The PDK used here is ASAP7 with modified .lib files: the timing, capacitance and power values were changed, while the .lef, .gds and wire RC files are unchanged. All results below are for the modified .lib, and differ from what the original PDK gives.

## config.mk

```make
export PLATFORM = asap7
export DESIGN_NAME = pump_control
export DESIGN_NICKNAME = d
export VERILOG_FILES = /design/src/rtl/pump_pkg.sv /design/src/rtl/level_debounce.sv /design/src/rtl/pump_control.sv
export SDC_FILE = /design/constraint.sdc
export NUM_CORES = 1
export LEC_CHECK = 0
export BC_NLDM_LIB_FILES = /design/modified/asap7sc7p5t_AO_RVT_FF_nldm_211120.lib /design/modified/asap7sc7p5t_INVBUF_RVT_FF_nldm_220122.lib /design/modified/asap7sc7p5t_OA_RVT_FF_nldm_211120.lib /design/modified/asap7sc7p5t_SIMPLE_RVT_FF_nldm_211120.lib /design/modified/asap7sc7p5t_SEQ_RVT_FF_nldm_220123.lib
export BUFFER_PORTS_ARGS = -buffer_cell BUFx2_ASAP7_75t_R
export CORE_ASPECT_RATIO = 1.2
export CORE_MARGIN = 1.5
export CORE_UTILIZATION = 47
export CORNER = BC
export DETAILED_ROUTE_END_ITERATION = 6
export MAX_ROUTING_LAYER = M5
export PLACE_DENSITY = 0.69
export SLEW_MARGIN = 20
export SYNTH_ARGS = -nofsm -noshare
export SYNTH_HDL_FRONTEND = slang
export SYNTH_SLANG_ARGS = --single-unit
```

## constraint.sdc

```tcl
# times in ps, capacitances in fF
create_clock -name clk -period 170 [get_ports clk]
set_input_delay 34 -clock clk [delete_from_list [all_inputs] [get_ports clk]]
set_output_delay 34 -clock clk [all_outputs]
set_load 1 [all_outputs]
```

## src/rtl/pump_pkg.sv

```systemverilog
// Shared definitions for the pump controller: FSM states, fault codes,
// tank level codes and a level-code validity helper.
package pump_pkg;

  // Controller states; the encoding is visible on ctrl_state.
  typedef enum logic [1:0] {
    IDLE    = 2'b00,
    FILL    = 2'b01,
    HOLDOFF = 2'b10,
    FAULT   = 2'b11
  } state_t;

  // Latched fault reason reported on fault_code.
  typedef enum logic [1:0] {
    FC_NONE    = 2'b00,
    FC_SENSOR  = 2'b01,
    FC_TIMEOUT = 2'b10
  } fault_t;

  // One-hot tank level codes from the upstream level stage.
  localparam logic [2:0] LVL_LOW  = 3'b001;
  localparam logic [2:0] LVL_MED  = 3'b010;
  localparam logic [2:0] LVL_HIGH = 3'b100;

  // A level code is usable only if it is exactly one of the three levels;
  // all-zero and multi-hot codes mean a broken or shorted sensor.
  function automatic logic lvl_is_valid(input logic [2:0] lvl);
    logic ok;
    case (lvl)
      LVL_LOW:  ok = 1'b1;
      LVL_MED:  ok = 1'b1;
      LVL_HIGH: ok = 1'b1;
      default:  ok = 1'b0;
    endcase
    return ok;
  endfunction

endpackage

```

## src/rtl/level_debounce.sv

```systemverilog
// Level debouncer: a level code is accepted only after DEB_CYC consecutive
// identical samples. lvl_valid marks that at least one code has been accepted
// since reset, so the cleared 000 is not mistaken for a sensor fault.
module level_debounce
  import pump_pkg::*;
#(
  parameter int DEB_CYC = 4
) (
  input  logic       clk,
  input  logic       rst,
  input  logic [2:0] lvl_in,
  output logic [2:0] lvl_stable,
  output logic       lvl_valid
);

  localparam int CW = $clog2(DEB_CYC + 1);
  localparam logic [CW-1:0] CNT_DONE = CW'(DEB_CYC);
  localparam logic [CW-1:0] CNT_ONE  = CW'(1);

  logic [2:0]    sample;
  logic [CW-1:0] count;
  logic [CW-1:0] count_next;

  // Run-length of the current sample: reload on change, saturate when done.
  always_comb begin
    count_next = count;
    if (lvl_in != sample) begin
      count_next = CNT_ONE;
    end else if (count < CNT_DONE) begin
      count_next = count + CNT_ONE;
    end else begin
      count_next = count;
    end
  end

  // Sample history, run counter and the accepted level.
  always_ff @(posedge clk) begin
    if (rst) begin
      sample     <= 3'b000;
      count      <= '0;
      lvl_stable <= 3'b000;
      lvl_valid  <= 1'b0;
    end else begin
      sample <= lvl_in;
      count  <= count_next;
      if (count_next == CNT_DONE) begin
        lvl_stable <= lvl_in;
        lvl_valid  <= 1'b1;
      end else begin
        lvl_stable <= lvl_stable;
        lvl_valid  <= lvl_valid;
      end
    end
  end

endmodule

```

## src/rtl/pump_control.sv

```systemverilog
// Tank fill controller: debounces the level code, runs the pump from low to
// high with a fill timeout, enforces a minimum off time after every stop and
// latches sensor/timeout faults until the operator acknowledges them.
module pump_control
  import pump_pkg::*;
#(
  parameter int DEB_CYC  = 4,
  parameter int FILL_MAX = 1000,
  parameter int OFF_MIN  = 200
) (
  input  logic       clk,
  input  logic       rst,
  input  logic [2:0] water_level_state,
  input  logic       fault_ack,
  output logic       pump_on,
  output logic       alarm,
  output logic [1:0] fault_code,
  output logic [1:0] ctrl_state
);

  localparam int FW = $clog2(FILL_MAX + 1);
  localparam int OW = $clog2(OFF_MIN + 1);
  localparam logic [FW-1:0] FILL_LAST = FW'(FILL_MAX - 1);
  localparam logic [OW-1:0] OFF_LAST  = OW'(OFF_MIN - 1);
  localparam logic [FW-1:0] FILL_ONE  = FW'(1);
  localparam logic [OW-1:0] OFF_ONE   = OW'(1);

  logic [2:0]    lvl_stable;
  logic          lvl_valid;
  logic          level_bad;
  logic          level_ok;

  state_t        state;
  state_t        state_next;
  fault_t        code;
  fault_t        code_next;
  logic [FW-1:0] fill_cnt;
  logic [OW-1:0] off_cnt;

  level_debounce #(
    .DEB_CYC(DEB_CYC)
  ) u_debounce (
    .clk       (clk),
    .rst       (rst),
    .lvl_in    (water_level_state),
    .lvl_stable(lvl_stable),
    .lvl_valid (lvl_valid)
  );

  // Only an accepted code can be judged; the reset value is neither good nor bad.
  always_comb begin
    level_bad = lvl_valid && !lvl_is_valid(lvl_stable);
    level_ok  = lvl_valid &&  lvl_is_valid(lvl_stable);
  end

  // Next-state and next fault code; sensor fault outranks timeout outranks high.
  always_comb begin
    state_next = state;
    code_next  = code;
    case (state)
      IDLE: begin
        if (level_bad) begin
          state_next = FAULT;
          code_next  = FC_SENSOR;
        end else if (lvl_stable == LVL_LOW) begin
          state_next = FILL;
        end else begin
          state_next = IDLE;
        end
      end
      FILL: begin
        if (level_bad) begin
          state_next = FAULT;
          code_next  = FC_SENSOR;
        end else if (fill_cnt == FILL_LAST) begin
          state_next = FAULT;
          code_next  = FC_TIMEOUT;
        end else if (lvl_stable == LVL_HIGH) begin
          state_next = HOLDOFF;
        end else begin
          state_next = FILL;
        end
      end
      HOLDOFF: begin
        if (level_bad) begin
          state_next = FAULT;
          code_next  = FC_SENSOR;
        end else if (off_cnt == OFF_LAST) begin
          state_next = IDLE;
        end else begin
          state_next = HOLDOFF;
        end
      end
      FAULT: begin
        if (fault_ack && level_ok) begin
          state_next = HOLDOFF;
          code_next  = FC_NONE;
        end else begin
          state_next = FAULT;
        end
      end
      default: begin
        state_next = IDLE;
        code_next  = FC_NONE;
      end
    endcase
  end

  // State, fault code and drive outputs; outputs decode the next state so
  // pump_on can never disagree with ctrl_state.
  always_ff @(posedge clk) begin
    if (rst) begin
      state   <= IDLE;
      code    <= FC_NONE;
      pump_on <= 1'b0;
      alarm   <= 1'b0;
    end else begin
      state   <= state_next;
      code    <= code_next;
      pump_on <= (state_next == FILL);
      alarm   <= (state_next == FAULT);
    end
  end

  // Fill timer: zero on entry, counts while filling, saturates at the limit.
  always_ff @(posedge clk) begin
    if (rst) begin
      fill_cnt <= '0;
    end else if (state == FILL && state_next == FILL) begin
      if (fill_cnt < FILL_LAST) begin
        fill_cnt <= fill_cnt + FILL_ONE;
      end else begin
        fill_cnt <= fill_cnt;
      end
    end else begin
      fill_cnt <= '0;
    end
  end

  // Off timer: zero on entry to HOLDOFF, counts up to the minimum off time.
  always_ff @(posedge clk) begin
    if (rst) begin
      off_cnt <= '0;
    end else if (state == HOLDOFF && state_next == HOLDOFF) begin
      if (off_cnt < OFF_LAST) begin
        off_cnt <= off_cnt + OFF_ONE;
      end else begin
        off_cnt <= off_cnt;
      end
    end else begin
      off_cnt <= '0;
    end
  end

  assign ctrl_state = state;
  assign fault_code = code;

endmodule

```

## asap7_excerpts/config.mk

```make
# From asap7/config.mk (excerpt)
# The design's config.mk overrides what is set with ?=.
export DONT_USE_CELLS          = *x1p*_ASAP7* *xp*_ASAP7*
export DONT_USE_CELLS          += SDF* ICG*
export MIN_ROUTING_LAYER       ?= M2
export MIN_CLK_ROUTING_LAYER   ?= M4
export MAX_ROUTING_LAYER       ?= M7
```

## asap7_excerpts/tech.lef

```lef
# From asap7/lef/asap7_tech_1x_201209.lef (excerpt)
LAYER M1
  TYPE ROUTING ;
  DIRECTION VERTICAL ;
  PITCH 0.036 ;
  WIDTH 0.018 ;
END M1
LAYER M2
  TYPE ROUTING ;
  DIRECTION HORIZONTAL ;
  WIDTH 0.018 ;
  PITCH 0.045 0.036 ;
END M2
LAYER M3
  TYPE ROUTING ;
  DIRECTION VERTICAL ;
  PITCH 0.036 ;
  WIDTH 0.018 ;
END M3
LAYER M4
  TYPE ROUTING ;
  DIRECTION HORIZONTAL ;
  PITCH 0.048 ;
  WIDTH 0.024 ;
END M4
LAYER M5
  TYPE ROUTING ;
  DIRECTION VERTICAL ;
  PITCH 0.048 ;
  WIDTH 0.024 ;
END M5
LAYER M6
  TYPE ROUTING ;
  DIRECTION HORIZONTAL ;
  PITCH 0.064 ;
  WIDTH 0.032 ;
END M6
LAYER M7
  TYPE ROUTING ;
  DIRECTION VERTICAL ;
  PITCH 0.064 ;
  WIDTH 0.032 ;
  TYPE ROUTING ;
  DIRECTION VERTICAL ;
END M7
# From asap7/lef/asap7sc7p5t_28_R_1x_220121a.lef (excerpt)
SITE asap7sc7p5t
  CLASS CORE ;
  SIZE 0.054 BY 0.270 ;
END asap7sc7p5t
```

## asap7_excerpts/setRC.tcl

```tcl
# From asap7/setRC.tcl (excerpt)
# Resistance in kohm and capacitance in fF, per um of wire. Final timing uses extracted values instead.
set_layer_rc -layer M2 -resistance 4.62311E-02 -capacitance 1.84542E-01
set_layer_rc -layer M3 -resistance 3.63251E-02 -capacitance 1.53955E-01
set_layer_rc -layer M4 -resistance 2.03083E-02 -capacitance 1.89434E-01
set_layer_rc -layer M5 -resistance 1.93005E-02 -capacitance 1.71593E-01
set_layer_rc -layer M6 -resistance 1.18619E-02 -capacitance 1.76146E-01
set_layer_rc -layer M7 -resistance 1.25311E-02 -capacitance 1.47030E-01
set_wire_rc -signal -resistance 3.23151E-02 -capacitance 1.73323E-01
set_wire_rc -clock -resistance 5.13971E-02 -capacitance 1.44549E-01
```

## asap7_excerpts/modified/cells.lib

```liberty
/* Modified .lib (not the original ASAP7 values) */
/* Excerpt of the modified library that the flow read. Cells: for some kinds of gate, the type with
   the most total area after synthesis of the first run. It also covers part of the worst setup path
   after synthesis of the first run. Some of that path's arcs have their delay table, with only the
   index points near the path's slews and loads. The other tables are samples, cut to their first
   index points. All files have the units and conditions of the first. Everything else is left out.
   */
/* /design/modified/asap7sc7p5t_AO_RVT_FF_nldm_211120.lib (modified) */
library (asap7sc7p5t_AO_RVT_FF_nldm_211120) {
  delay_model : table_lookup;
  capacitive_load_unit (1,ff);
  leakage_power_unit : "1pW";
  time_unit : "1ps";
  voltage_unit : "1V";
  nom_voltage : 0.77;
  lu_table_template (delay_template_7x7_x1) {
    variable_1 : input_net_transition;
    variable_2 : total_output_net_capacitance;
  }
  cell (AOI21x1_ASAP7_75t_R) {
    area : 0.11664;
    leakage_power () {
      value : 153.506;
    }
    pin (Y) {
      direction : output;
      function : "(!A1 * !B) + (!A2 * !B)";
      timing () {
        related_pin : "A1";
        timing_sense : negative_unate;
        timing_type : combinational;
        cell_rise (delay_template_7x7_x1) {
          index_1 ("5, 10, 20");
          index_2 ("0.36, 0.72, 1.44");
          values ( \
            "3.5212, 4.13258, 5.29746", \
            "4.07593, 4.75559, 5.94065", \
            "4.83488, 5.61748, 7.01469" \
          );
        }
      }
    }
    pin (A1) {
      direction : input;
      capacitance : 1.05382;
      rise_capacitance : 1.03979;
      fall_capacitance : 1.05382;
    }
    pin (A2) {
      direction : input;
      capacitance : 0.926304;
      rise_capacitance : 0.925514;
      fall_capacitance : 0.926304;
    }
    pin (B) {
      direction : input;
      capacitance : 1.05538;
      rise_capacitance : 1.05538;
      fall_capacitance : 1.05326;
    }
  }
}
/* /design/modified/asap7sc7p5t_INVBUF_RVT_FF_nldm_220122.lib (modified) */
library (asap7sc7p5t_INVBUF_RVT_FF_nldm_211120) {
  lu_table_template (delay_template_7x7_x1) {
    variable_1 : input_net_transition;
    variable_2 : total_output_net_capacitance;
  }
  cell (BUFx2_ASAP7_75t_R) {
    area : 0.0729;
    leakage_power () {
      value : 169.608;
    }
    pin (Y) {
      direction : output;
      function : "A";
      timing () {
        related_pin : "A";
        timing_sense : positive_unate;
        timing_type : combinational;
        cell_rise (delay_template_7x7_x1) {
          index_1 ("5, 10, 20");
          index_2 ("1.44, 2.88");
          values ( \
            "12.448, 14.6914", \
            "13.9437, 16.1814", \
            "16.5945, 18.8182" \
          );
        }
      }
    }
    pin (A) {
      direction : input;
      capacitance : 0.536649;
      rise_capacitance : 0.536649;
      fall_capacitance : 0.536337;
    }
  }
  cell (INVx1_ASAP7_75t_R) {
    area : 0.04374;
    leakage_power () {
      value : 75.3434;
    }
    pin (Y) {
      direction : output;
      function : "!A";
      timing () {
        related_pin : "A";
        timing_sense : negative_unate;
        timing_type : combinational;
        cell_rise (delay_template_7x7_x1) {
          index_1 ("5, 10");
          index_2 ("0.72, 1.44");
          values ( \
            "4.22141, 5.82654", \
            "5.42272, 7.19338" \
          );
        }
      }
    }
    pin (A) {
      direction : input;
      capacitance : 0.587996;
      rise_capacitance : 0.587963;
      fall_capacitance : 0.587996;
    }
  }
}
/* /design/modified/asap7sc7p5t_OA_RVT_FF_nldm_211120.lib (modified) */
library (asap7sc7p5t_OA_RVT_FF_nldm_211120) {
  lu_table_template (delay_template_7x7_x1) {
    variable_1 : input_net_transition;
    variable_2 : total_output_net_capacitance;
  }
  cell (OAI21x1_ASAP7_75t_R) {
    area : 0.11664;
    leakage_power () {
      value : 152.93;
    }
    pin (Y) {
      direction : output;
      function : "(!A1 * !A2) + (!B)";
      timing () {
        related_pin : "A1";
        timing_sense : negative_unate;
        timing_type : combinational;
        cell_rise (delay_template_7x7_x1) {
          index_1 ("5, 10, 20");
          index_2 ("0.72, 1.44");
          values ( \
            "4.34574, 5.43782", \
            "5.20383, 6.27878", \
            "6.63588, 7.96547" \
          );
        }
      }
    }
    pin (A1) {
      direction : input;
      capacitance : 0.954192;
      rise_capacitance : 0.954192;
      fall_capacitance : 0.943188;
    }
    pin (A2) {
      direction : input;
      capacitance : 0.830768;
      rise_capacitance : 0.82976;
      fall_capacitance : 0.830768;
    }
    pin (B) {
      direction : input;
      capacitance : 1.06175;
      rise_capacitance : 1.06127;
      fall_capacitance : 1.06175;
    }
  }
}
/* /design/modified/asap7sc7p5t_SIMPLE_RVT_FF_nldm_211120.lib (modified) */
library (asap7sc7p5t_SIMPLE_RVT_FF_nldm_250407) {
  lu_table_template (delay_template_7x7) {
    variable_1 : input_net_transition;
    variable_2 : total_output_net_capacitance;
  }
  power_lut_template (power_template_7x7) {
    variable_1 : input_transition_time;
    variable_2 : total_output_net_capacitance;
  }
  cell (AND2x2_ASAP7_75t_R) {
    area : 0.08748;
    cell_leakage_power : 150.793;
    leakage_power () {
      value : 150.793;
    }
    pin (Y) {
      direction : output;
      function : "(A * B)";
      internal_power () {
        related_pin : "B";
        rise_power (power_template_7x7) {
          index_1 ("5, 10");
          index_2 ("1.44, 2.88");
          values ( \
            "0.479303, 0.495309", \
            "0.472056, 0.486046" \
          );
        }
      }
    }
    pin (A) {
      direction : input;
      capacitance : 0.492008;
      rise_capacitance : 0.492008;
      fall_capacitance : 0.482185;
    }
    pin (B) {
      direction : input;
      capacitance : 0.502;
      rise_capacitance : 0.501241;
      fall_capacitance : 0.502;
    }
  }
  cell (AND2x4_ASAP7_75t_R) {
    area : 0.1458;
    pin (Y) {
      direction : output;
      function : "(A * B)";
      timing () {
        related_pin : "A";
        timing_sense : positive_unate;
        timing_type : combinational;
        cell_rise (delay_template_7x7) {
          index_1 ("5, 10");
          index_2 ("2.88, 5.76");
          values ( \
            "13.168, 15.4916", \
            "14.0744, 16.3985" \
          );
        }
      }
    }
    pin (A) {
      direction : input;
      capacitance : 0.981612;
      rise_capacitance : 0.981612;
      fall_capacitance : 0.961942;
    }
    pin (B) {
      direction : input;
      capacitance : 0.945951;
      rise_capacitance : 0.944272;
      fall_capacitance : 0.945951;
    }
  }
  cell (NAND2x1_ASAP7_75t_R) {
    area : 0.08748;
    cell_leakage_power : 94.9296;
    leakage_power () {
      value : 94.9296;
    }
    pin (Y) {
      direction : output;
      function : "(!A) + (!B)";
      timing () {
        related_pin : "A";
        timing_sense : negative_unate;
        timing_type : combinational;
        cell_rise (delay_template_7x7) {
          index_1 ("5, 10, 20");
          index_2 ("0.72, 1.44");
          values ( \
            "7.13454, 8.97662", \
            "8.64246, 10.4955", \
            "11.3108, 13.5156" \
          );
        }
      }
    }
    pin (A) {
      direction : input;
      capacitance : 0.841604;
      rise_capacitance : 0.841604;
      fall_capacitance : 0.815342;
    }
    pin (B) {
      direction : input;
      capacitance : 0.842829;
      rise_capacitance : 0.841573;
      fall_capacitance : 0.842829;
    }
  }
  cell (NOR2x1_ASAP7_75t_R) {
    area : 0.08748;
    cell_leakage_power : 49.5427;
    leakage_power () {
      value : 49.5427;
    }
    pin (Y) {
      direction : output;
      function : "(!A * !B)";
      timing () {
        related_pin : "A";
        timing_sense : negative_unate;
        timing_type : combinational;
        cell_rise (delay_template_7x7) {
          index_1 ("5, 10, 20");
          index_2 ("0.72, 1.44, 2.88");
          values ( \
            "3.98137, 5.08985, 7.25789", \
            "4.69651, 5.84037, 8.01925", \
            "5.61784, 6.98163, 9.40273" \
          );
        }
      }
    }
    pin (A) {
      direction : input;
      capacitance : 0.838869;
      rise_capacitance : 0.810618;
      fall_capacitance : 0.838869;
    }
    pin (B) {
      direction : input;
      capacitance : 0.850226;
      rise_capacitance : 0.850226;
      fall_capacitance : 0.848717;
    }
  }
  cell (OR3x2_ASAP7_75t_R) {
    area : 0.10206;
    pin (Y) {
      direction : output;
      function : "(A) + (B) + (C)";
      timing () {
        related_pin : "A";
        timing_sense : positive_unate;
        timing_type : combinational;
        cell_fall (delay_template_7x7) {
          index_1 ("20, 40");
          index_2 ("2.88, 5.76, 11.52");
          values ( \
            "30.0092, 34.7781, 42.7811", \
            "35.5985, 40.3824, 48.3889" \
          );
        }
      }
    }
    pin (A) {
      direction : input;
      capacitance : 0.4582;
      rise_capacitance : 0.4582;
      fall_capacitance : 0.457475;
    }
    pin (B) {
      direction : input;
      capacitance : 0.429194;
      rise_capacitance : 0.420904;
      fall_capacitance : 0.429194;
    }
    pin (C) {
      direction : input;
      capacitance : 0.450386;
      rise_capacitance : 0.441258;
      fall_capacitance : 0.450386;
    }
  }
  cell (OR4x1_ASAP7_75t_R) {
    area : 0.10206;
    cell_leakage_power : 137.946;
    leakage_power () {
      value : 137.946;
    }
    pin (Y) {
      direction : output;
      function : "(A) + (B) + (C) + (D)";
      timing () {
        related_pin : "D";
        timing_sense : positive_unate;
        timing_type : combinational;
        cell_fall (delay_template_7x7) {
          index_1 ("10, 20");
          index_2 ("1.44, 2.88");
          values ( \
            "29.4395, 34.1885", \
            "30.9687, 35.7175" \
          );
        }
      }
    }
    pin (A) {
      direction : input;
      capacitance : 0.459851;
      rise_capacitance : 0.459851;
      fall_capacitance : 0.458766;
    }
    pin (B) {
      direction : input;
      capacitance : 0.429551;
      rise_capacitance : 0.421501;
      fall_capacitance : 0.429551;
    }
    pin (C) {
      direction : input;
      capacitance : 0.428634;
      rise_capacitance : 0.419766;
      fall_capacitance : 0.428634;
    }
    pin (D) {
      direction : input;
      capacitance : 0.44131;
      rise_capacitance : 0.431669;
      fall_capacitance : 0.44131;
    }
  }
  cell (XOR2x2_ASAP7_75t_R) {
    area : 0.16038;
    cell_leakage_power : 181.378;
    leakage_power () {
      value : 181.378;
    }
    pin (Y) {
      direction : output;
      function : "(A * !B) + (!A * B)";
      timing () {
        related_pin : "B";
        timing_sense : non_unate;
        timing_type : combinational;
        cell_rise (delay_template_7x7) {
          index_1 ("10, 20, 40");
          index_2 ("1.44, 2.88, 5.76");
          values ( \
            "26.4078, 29.1385, 33.7864", \
            "29.4864, 32.2147, 36.865", \
            "34.0923, 36.8085, 41.4527" \
          );
        }
      }
      internal_power () {
        related_pin : "B";
        rise_power (power_template_7x7) {
          index_1 ("5, 10");
          index_2 ("1.44, 2.88, 5.76");
          values ( \
            "1.86403, 1.8835, 1.91562", \
            "1.84638, 1.86979, 1.8952" \
          );
        }
      }
    }
    pin (A) {
      direction : input;
      capacitance : 0.896243;
      rise_capacitance : 0.826847;
      fall_capacitance : 0.896243;
    }
    pin (B) {
      direction : input;
      capacitance : 0.973566;
      rise_capacitance : 0.973566;
      fall_capacitance : 0.96768;
    }
  }
}
/* /design/modified/asap7sc7p5t_SEQ_RVT_FF_nldm_220123.lib (modified) */
library (asap7sc7p5t_SEQ_RVT_FF_nldm_220123) {
  lu_table_template (delay_template_7x7) {
    variable_1 : input_net_transition;
    variable_2 : total_output_net_capacitance;
  }
  power_lut_template (passive_power_template_7x1) {
    variable_1 : input_transition_time;
  }
  cell (DFFHQNx1_ASAP7_75t_R) {
    area : 0.2916;
    leakage_power () {
      value : 354.14;
    }
    pin (QN) {
      direction : output;
      function : "IQN";
      timing () {
        related_pin : "CLK";
        timing_sense : non_unate;
        timing_type : rising_edge;
        cell_fall (delay_template_7x7) {
          index_1 ("5, 10");
          index_2 ("2.88, 5.76, 11.52");
          values ( \
            "34.0837, 41.3489, 53.4665", \
            "35.3379, 42.6023, 54.7079" \
          );
        }
      }
    }
    pin (CLK) {
      direction : input;
      capacitance : 0.360187;
      rise_capacitance : 0.35704;
      fall_capacitance : 0.360187;
      internal_power () {
        when : "(!D * !QN)";
        fall_power (passive_power_template_7x1) {
          index_1 ("5, 10, 20");
          values ( \
            "0.678842, 0.673363, 0.668486" \
          );
        }
      }
    }
    pin (D) {
      direction : input;
      capacitance : 0.428731;
      rise_capacitance : 0.428731;
      fall_capacitance : 0.427287;
    }
    ff (IQN,IQNN) {
      clocked_on : "CLK";
      next_state : "!D";
    }
  }
}
```

Results with the modified .lib:
# Cells and area after synthesis of the first run, for the excerpt's cell types
# synth_cell_usage
lib_cell	n	total_area_um2
DFFHQNx1	34	9.914
XOR2x2	10	1.604
AND2x2	15	1.312
NAND2x1	13	1.137
NOR2x1	11	0.962
OAI21x1	7	0.816
BUFx2	10	0.729
OR4x1	7	0.714
INVx1	15	0.656
AOI21x1	5	0.583
AND2x4	1	0.146
OR3x2	1	0.102
types not in the excerpt (17)	57	6.415
all cells	186	25.092

# Slew, load and delay along the worst setup path after synthesis of the first run
# Ideal clock, no wire load.
# synth_launch
kind	register to register
launch_clk_at_ps	0.0
# synth_path_arcs
lib_cell	pins	edges	input_transition_ps	output_load_fF	cell_delay_ps
DFFHQNx1	CLK->QN	rise->fall	0.0	3.67	34.8
OR3x2	A->Y	fall->fall	23.3	3.97	32.7
OR4x1	D->Y	fall->fall	16.9	2.18	32.9
OR4x1	D->Y	fall->fall	17.6	1.80	31.8
XOR2x2	B->Y	fall->rise	15.6	0.98	27.3
AND2x4	A->Y	rise->rise	8.0	0.43	11.7
# synth_path_end
arrival_ps	171.3
required_time_ps	157.8
slack_ps	-13.5

Results with the modified .lib:
==> results of run 1 <==
==> how the worst max path moves through the flow <==
stage                        to   startpoint  slack (ps)
floorplan           fill_cnt[8]  fill_cnt[0]          -7
finish              fill_cnt[8]  fill_cnt[2]           6
CTS                 fill_cnt[8]  fill_cnt[2]           7
detailed placement  fill_cnt[8]  fill_cnt[2]           4
global route        fill_cnt[2]  fill_cnt[8]           3
global placement    fill_cnt[8]  fill_cnt[2]           7
==> state kept, by name, summed over array words and instances (netlist names) <==
signal                 flops
ctrl_state                 2
u_debounce.lvl_stable      3
u_debounce.count           3
fault_code                 2
u_debounce.sample          3
alarm                      1
u_debounce.lvl_valid       1
pump_on                    1
fill_cnt                  10
off_cnt                    8
==> cell type report <==
| type | count | area [µm²] |
|---|---|---|
| Multi-Input combinational cell | 127 | 13.8 |
| Tap cell | 58 | 1.69 |
| Sequential cell | 34 | 9.91 |
| Fill cell | 281 | 23.8 |
| Inverter | 15 | 0.656 |
| Clock buffer | 5 | 0.365 |
| Clock inverter | 2 | 0.117 |
| Timing Repair Buffer | 21 | 1.68 |
==> metal layers <==
layer	part of all wire [%]	wire (µm)
M7	0	0
M2	43	158
M4	4.9	18
M3	49	181
M6	0	0
M5	2.5	9
==> worst reg2reg max path: stages (launching register included) <==
cell and delay [ps]:
DFFHQNx1 33, OR3x2 26, OR4x1 30, OR4x1 31, XOR2x2 28, AND2x4 12
==> cells by family (layout without fill, tap and decap cells) <==
family,Yosys count,after routing,synth area share (%)
and+or+nand+nor,83,83,32.1
buffers and inverters,25,43,5.52
DFF,34,34,39.5
xor gates and xnor gates,12,12,7.67
AOI/OAI and AO/OA,32,32,15.2
==> placed cells by master, fill, tap and decap left out <==
cell type / netlist / final
AND2x4: 1 / 1
OR3x1: 6 / 6
AND2x2: 15 / 15
AO21x1: 6 / 6
XOR2x2: 10 / 10
OR5x1: 2 / 2
OR4x1: 7 / 7
NAND2x1: 13 / 13
DFFHQNx1: 34 / 34
INVx2: 0 / 2
AND4x1: 1 / 1
INVx1: 15 / 15
OA211x2: 5 / 5
AND5x2: 1 / 1
OR3x2: 1 / 1
OA21x2: 4 / 4
OA221x2: 1 / 1
XNOR2x2: 2 / 2
NOR2x1: 11 / 11
OR3x4: 2 / 2
OA22x2: 1 / 1
OR2x2: 6 / 6
AOI21x1: 5 / 5
AND5x1: 1 / 1
OAI21x1: 7 / 7
NAND3x1: 2 / 2
BUFx2: 10 / 16
BUFx3: 0 / 10
AND3x1: 13 / 13
AOI211x1: 3 / 3
NOR3x1: 1 / 1
==> power groups by stage <==
stage | Clock (W) | Combinational [W] | Sequential, W
floorplan | 0 | 0.0000183 | 0.000293
global placement | 0 | 0.0000242 | 0.000294
detailed placement | 0 | 0.0000246 | 0.000294
CTS | 0.000144 | 0.0000247 | 0.000283
global route | 0.000152 | 0.0000257 | 0.000283
finish | 0.000141 | 0.0000245 | 0.000283
==> metrics by stage <==
stage	setup WS (ps)	util, %	TNS, ps	total power [W]	std cells
floorplan	-6.87	-	-8.64	0.000312	186
global placement	7.02	53.3	0	0.000318	255
detailed placement	3.69	53.3	0	0.000318	255
CTS	6.64	54.2	0	0.000452	262
global route	2.82	54.2	0	0.000461	262
finish	5.82	54.2	0	0.000448	262
==> reports/summary.txt, run 1 <==
Via count -> 1,537
RD Place Congestion -> 0.537
Crit path kind -> flop to flop
Diodes inserted -> 0
Top post-synthesis cells by count -> DFFHQNx1, AND2x2, INVx1, AND3x1, NAND2x1
Reg2reg path depth -> 5
Initial core utilization -> 48.2%
Nets@finish -> 210
Number of gates resized after cts -> 0
Internal Power -> 0.000359 W
VDD IR max -> 0.00309 V
Antenna viol nets, final -> 0
Fin Clk Skew -> 2.47 ps
Leakage -> 34.4 nW
Net count after synthesis -> 192
Post-synth cell types -> 29
M3 Track Usage GR -> 8.98%
M4 Usage GRT -> 1.58%
M2 usage -> 10.2%
R2R Path End -> fill_cnt[8]
Max cap viols -> 0
Grt total ovfl -> 0
CORE AREA -> 52.0 µm²
First-pass DRT Iterations -> 3
Status -> completed
First-pass GRT wire length -> 634 µm
Synth warn -> 1
Area growth from synthesis to layout -> 12.4%
Clock Power Share -> 31.3%
Std-Cell Rows -> 29
# clock sinks -> 34
Yosys reg bits -> 34
DP Wirelength -> 290 µm
Crit share post-route -> 96.6%
Ranking of synthesized cells by area -> DFFHQNx1, XOR2x2, AND2x2, AND3x1, NAND2x1
Tmin final -> 164 ps
Final Setup Violations -> 0
Detailed Route Iter0 Violations -> 33
Worst slew pin tran -> 44.1 ps
Clock buffer depth -> 2
Avg Synthesized Cell Area -> 0.135 µm²
# H-tree levels -> 2
Reg2reg setup slack -> 6 ps
Syn Std Cell Area -> 25.1 µm²
Number of cells on the critical path -> 5
Synth Instances -> 186
Final wirelength -> 366 µm
Switching share of power -> 19.9%
Ports -> 12
GRT Util Overall -> 5.96%
Most common cell in the synthesized netlist -> DFFHQNx1
Async set-reset flop share out of synthesis -> 0%
Min-delay src -> rst
Max-slew headroom -> 86.2%
Final hold slack -> 11.7 ps
Drc violations -> 0
Cells on Worst Hold Path -> 2
Max-slew violation count -> 0
Vias in the first global route -> 1,523
Crit path DAT -> 192 ps
Most used cell, CP -> OR4x1
Chip height -> 11.0 µm
Via/cell ratio -> 5.87
Clock-pin slew on the worst setup and hold paths -> 18 ps
Routed WL per cell -> 1.40 µm
Power per Cell Area -> 15,900 nW/µm²
Slowest-stage cell, CP -> DFFHQNx1
CP Data Required Time -> 198 ps
Seq pwr share -> 63.2%
CP cell instances -> OR3x2 > OR4x1 > OR4x1 > XOR2x2 > AND2x4
Yosys top cell area share -> 39.5%
Post CTS Setup Buffer Count -> 0
Fmax -> 6090 MHz
Buf/Inv on CP -> 0
Final Hold Fails -> 0
Worst hold path class -> input pin to flop
Clock Tree Root -> BUFx2
Worst Hold End -> u_debounce.count[0]
TritonCTS Buffers -> 5
CP endpoint kind -> flop
Post-synth top flop -> DFFHQNx1
Largest net degree at the start of global routing -> 11
Die Wd -> 9.67 µm
Non-Filler Cell Area, Final -> 28.2 µm²
Worst-Skew Late Latency -> 34 ps
CP delay by family, top -> simple AND/OR/NAND/NOR gates
RSZ-0062 raised after global routing -> false
Total die area -> 106 µm²
Layout cell share with drive strength beyond 1 -> 37.7%
Hold buffers post-CTS -> 0
GRT Max-Usage Layer -> M2
Net Sw Power -> 0.0000893 W
TritonCTS clock tree -> built
Startpoint types -> flop
IO buf count -> 11
Area of placed instances -> 27.7 µm²
Register area share after synthesis -> 39.5%
Combinational Power Share -> 5.5%
Area leader, netlist -> DFFHQNx1
CP max FO -> 4
FF-to-FF Start -> fill_cnt[2]
Crit-path max cell delay -> 33 ps
(Power assumes the default switching activity.)
==> inputs of run 2 (changes only) <==
--- a/config.mk
+++ b/config.mk
@@ -11,6 +11,7 @@
 export CORE_MARGIN = 1.5
 export CORE_UTILIZATION = 47
 export CORNER = BC
+export CTS_BUF_LIST = BUFx8_ASAP7_75t_R
 export DETAILED_ROUTE_END_ITERATION = 6
 export MAX_ROUTING_LAYER = M5
 export PLACE_DENSITY = 0.69
Results with the modified .lib:
==> reports/summary.txt, run 2 (synthesized netlist as in run 1, its figures left out) <==
Status -> completed
Initial core utilization -> 48.2% (unchanged)
First-pass DRT Iterations -> 3 (unchanged)
Crit path DAT -> 189 ps (-2 ps)
Layout cell share with drive strength beyond 1 -> 37.7% (unchanged)
Max-slew violation count -> 0 (unchanged)
Die Wd -> 9.67 µm (unchanged)
Max cap viols -> 0 (unchanged)
Worst slew pin tran -> 44.3 ps (+0.188 ps)
Drc violations -> 0 (unchanged)
Final wirelength -> 368 µm (+0.55%)
Cells on Worst Hold Path -> 2 (unchanged)
Area growth from synthesis to layout -> 14.5%
Non-Filler Cell Area, Final -> 28.7 µm² (+1.8%)
CP endpoint kind -> flop
Final Hold Fails -> 0 (unchanged)
# H-tree levels -> 2 (unchanged)
Via/cell ratio -> 5.80 (-1.2%)
Reg2reg path depth -> 5 (unchanged)
Antenna viol nets, final -> 0 (unchanged)
CP max FO -> 4 (unchanged)
Total die area -> 106 µm² (unchanged)
Leakage -> 35.5 nW (+3.1%)
Chip height -> 11.0 µm (unchanged)
Crit path kind -> flop to flop
Setup ws final -> 7.26 ps (+1.44 ps)
Final Setup Violations -> 0 (unchanged)
Number of gates resized after cts -> 0 (unchanged)
Crit share post-route -> 95.7% (-0.85 points)
First-pass GRT wire length -> 638 µm (+0.63%)
Vias in the first global route -> 1,525 (+0.13%)
IO buf count -> 11 (unchanged)
Startpoint types -> flop
TritonCTS Buffers -> 5 (unchanged)
Util after Layout -> 55.2% (+0.98 points)
M3 wire length -> 181 µm (unchanged)
Worst-Skew Late Latency -> 33 ps (about the same)
Detailed Route Iter0 Violations -> 29 (-12%)
Hold buffers post-CTS -> 0 (unchanged)
Via count -> 1,519 (-1.2%)
Setup TNS -> 0 ps (unchanged)
Fin Clk Skew -> 1.12 ps (-1.35 ps)
DR WL M4 -> 18 µm (unchanged)
Clock Tree Root -> BUFx8
Biggest register -> fill_cnt
Commonest non-fill, non-tap cell in the layout -> DFFHQNx1
Std-Cell Rows -> 29 (unchanged)
Tmin final -> 163 ps (-1.44 ps)
Max-slew headroom -> 86.2% (about the same)
Worst hold path class -> input pin to flop
Post CTS Setup Buffer Count -> 0 (unchanged)
VDD IR max -> 0.00453 V (+46%)
Routed WL per cell -> 1.40 µm (+0.55%)
Power per Cell Area -> 20,600 nW/µm² (+30%)
Area of placed instances -> 27.7 µm² (unchanged)
Ports -> 12 (unchanged)
Clock-pin slew on the worst setup and hold paths -> 9 ps (-9 ps)
Clock buffer depth -> 2 (unchanged)
Most frequent cells in the layout -> DFFHQNx1, INVx1, AND2x2, AND3x1, NAND2x1
CP Data Required Time -> 197 ps (about the same)
RD Place Congestion -> 0.537 (unchanged)
Top Layer Used -> M5
GRT Util Overall -> 5.99% (+0.035 points)
CORE AREA -> 52.0 µm² (unchanged)
Top flop regs -> fill_cnt (10), off_cnt (8)
Largest net degree at the start of global routing -> 11 (unchanged)
TritonCTS clock tree -> built
Diodes inserted -> 0 (unchanged)
Grt total ovfl -> 0 (unchanged)
RSZ-0062 raised after global routing -> false
Max reg flops -> 10 (unchanged)
# clock sinks -> 34 (unchanged)
Dpl ws -> 3.69 ps (unchanged)
Nets@finish -> 210 (unchanged)
DP Wirelength -> 290 µm (unchanged)
M2 Wirelength -> 159 µm (+0.63%)
Fmax -> 6140 MHz (+0.89%)
run 2: cell count changes in the layout (fill, tap and decap cells not counted):
| cell | delta |
|---|---|
| BUFx2 | -5 |
| BUFx8 | +5 |
run 2: layout make-up:
cell class	count	area (µm²)
sequential	34	9.91
timing repair buffer	21	1.68
multi-input combinational	127	13.8
inverter	15	0.656
clock inverter	2	0.117
fill	279	23.3
tap	58	1.69
clock buffer	5	0.875
run 2: critical path: stages, from the launching register on:
cell and delay, ps:
DFFHQNx1 31, OR3x2 25, OR4x1 30, OR4x1 30, XOR2x2 28, AND2x4 12
run 2: stage by stage:
| stage | instances | hold WS [ps] | total power [W] |
|---|---|---|---|
| after floorplan | 186 | 34.6 | 0.000312 |
| after global placement | 255 | 35.5 | 0.000318 |
| after detailed placement | 255 | 36.5 | 0.000318 |
| after CTS | 262 | 13.7 | 0.000595 |
| after global routing | 262 | 14.0 | 0.000605 |
| final | 262 | 14.1 | 0.000592 |
run 2: worst paths after layout:
kind / end / slack (ps) / startpoint
max: fill_cnt[8] / 7 / fill_cnt[2]
min: u_debounce.count[0] / 14 / rst
max reg2reg: fill_cnt[8] / 7 / fill_cnt[2]
min reg2reg: fill_cnt[2] / 37 / fill_cnt[2]
run 2: where the power goes:
| group | switching [W] | internal [W] |
|---|---|---|
| clock network | 0.0000834 | 0.000197 |
| logic | 0.00000924 | 0.0000153 |
| registers | 0.00000185 | 0.000285 |
| total | 0.0000945 | 0.000497 |
run 2: layer usage:
metal | vias up | global-route usage, %
M1 | 663 | -
M2 | 803 | 10.3
M3 | 44 | 9.01
M4 | 9 | 1.58
M5 | 0 | 1.44
M6 | 0 | -
M7 | - | -
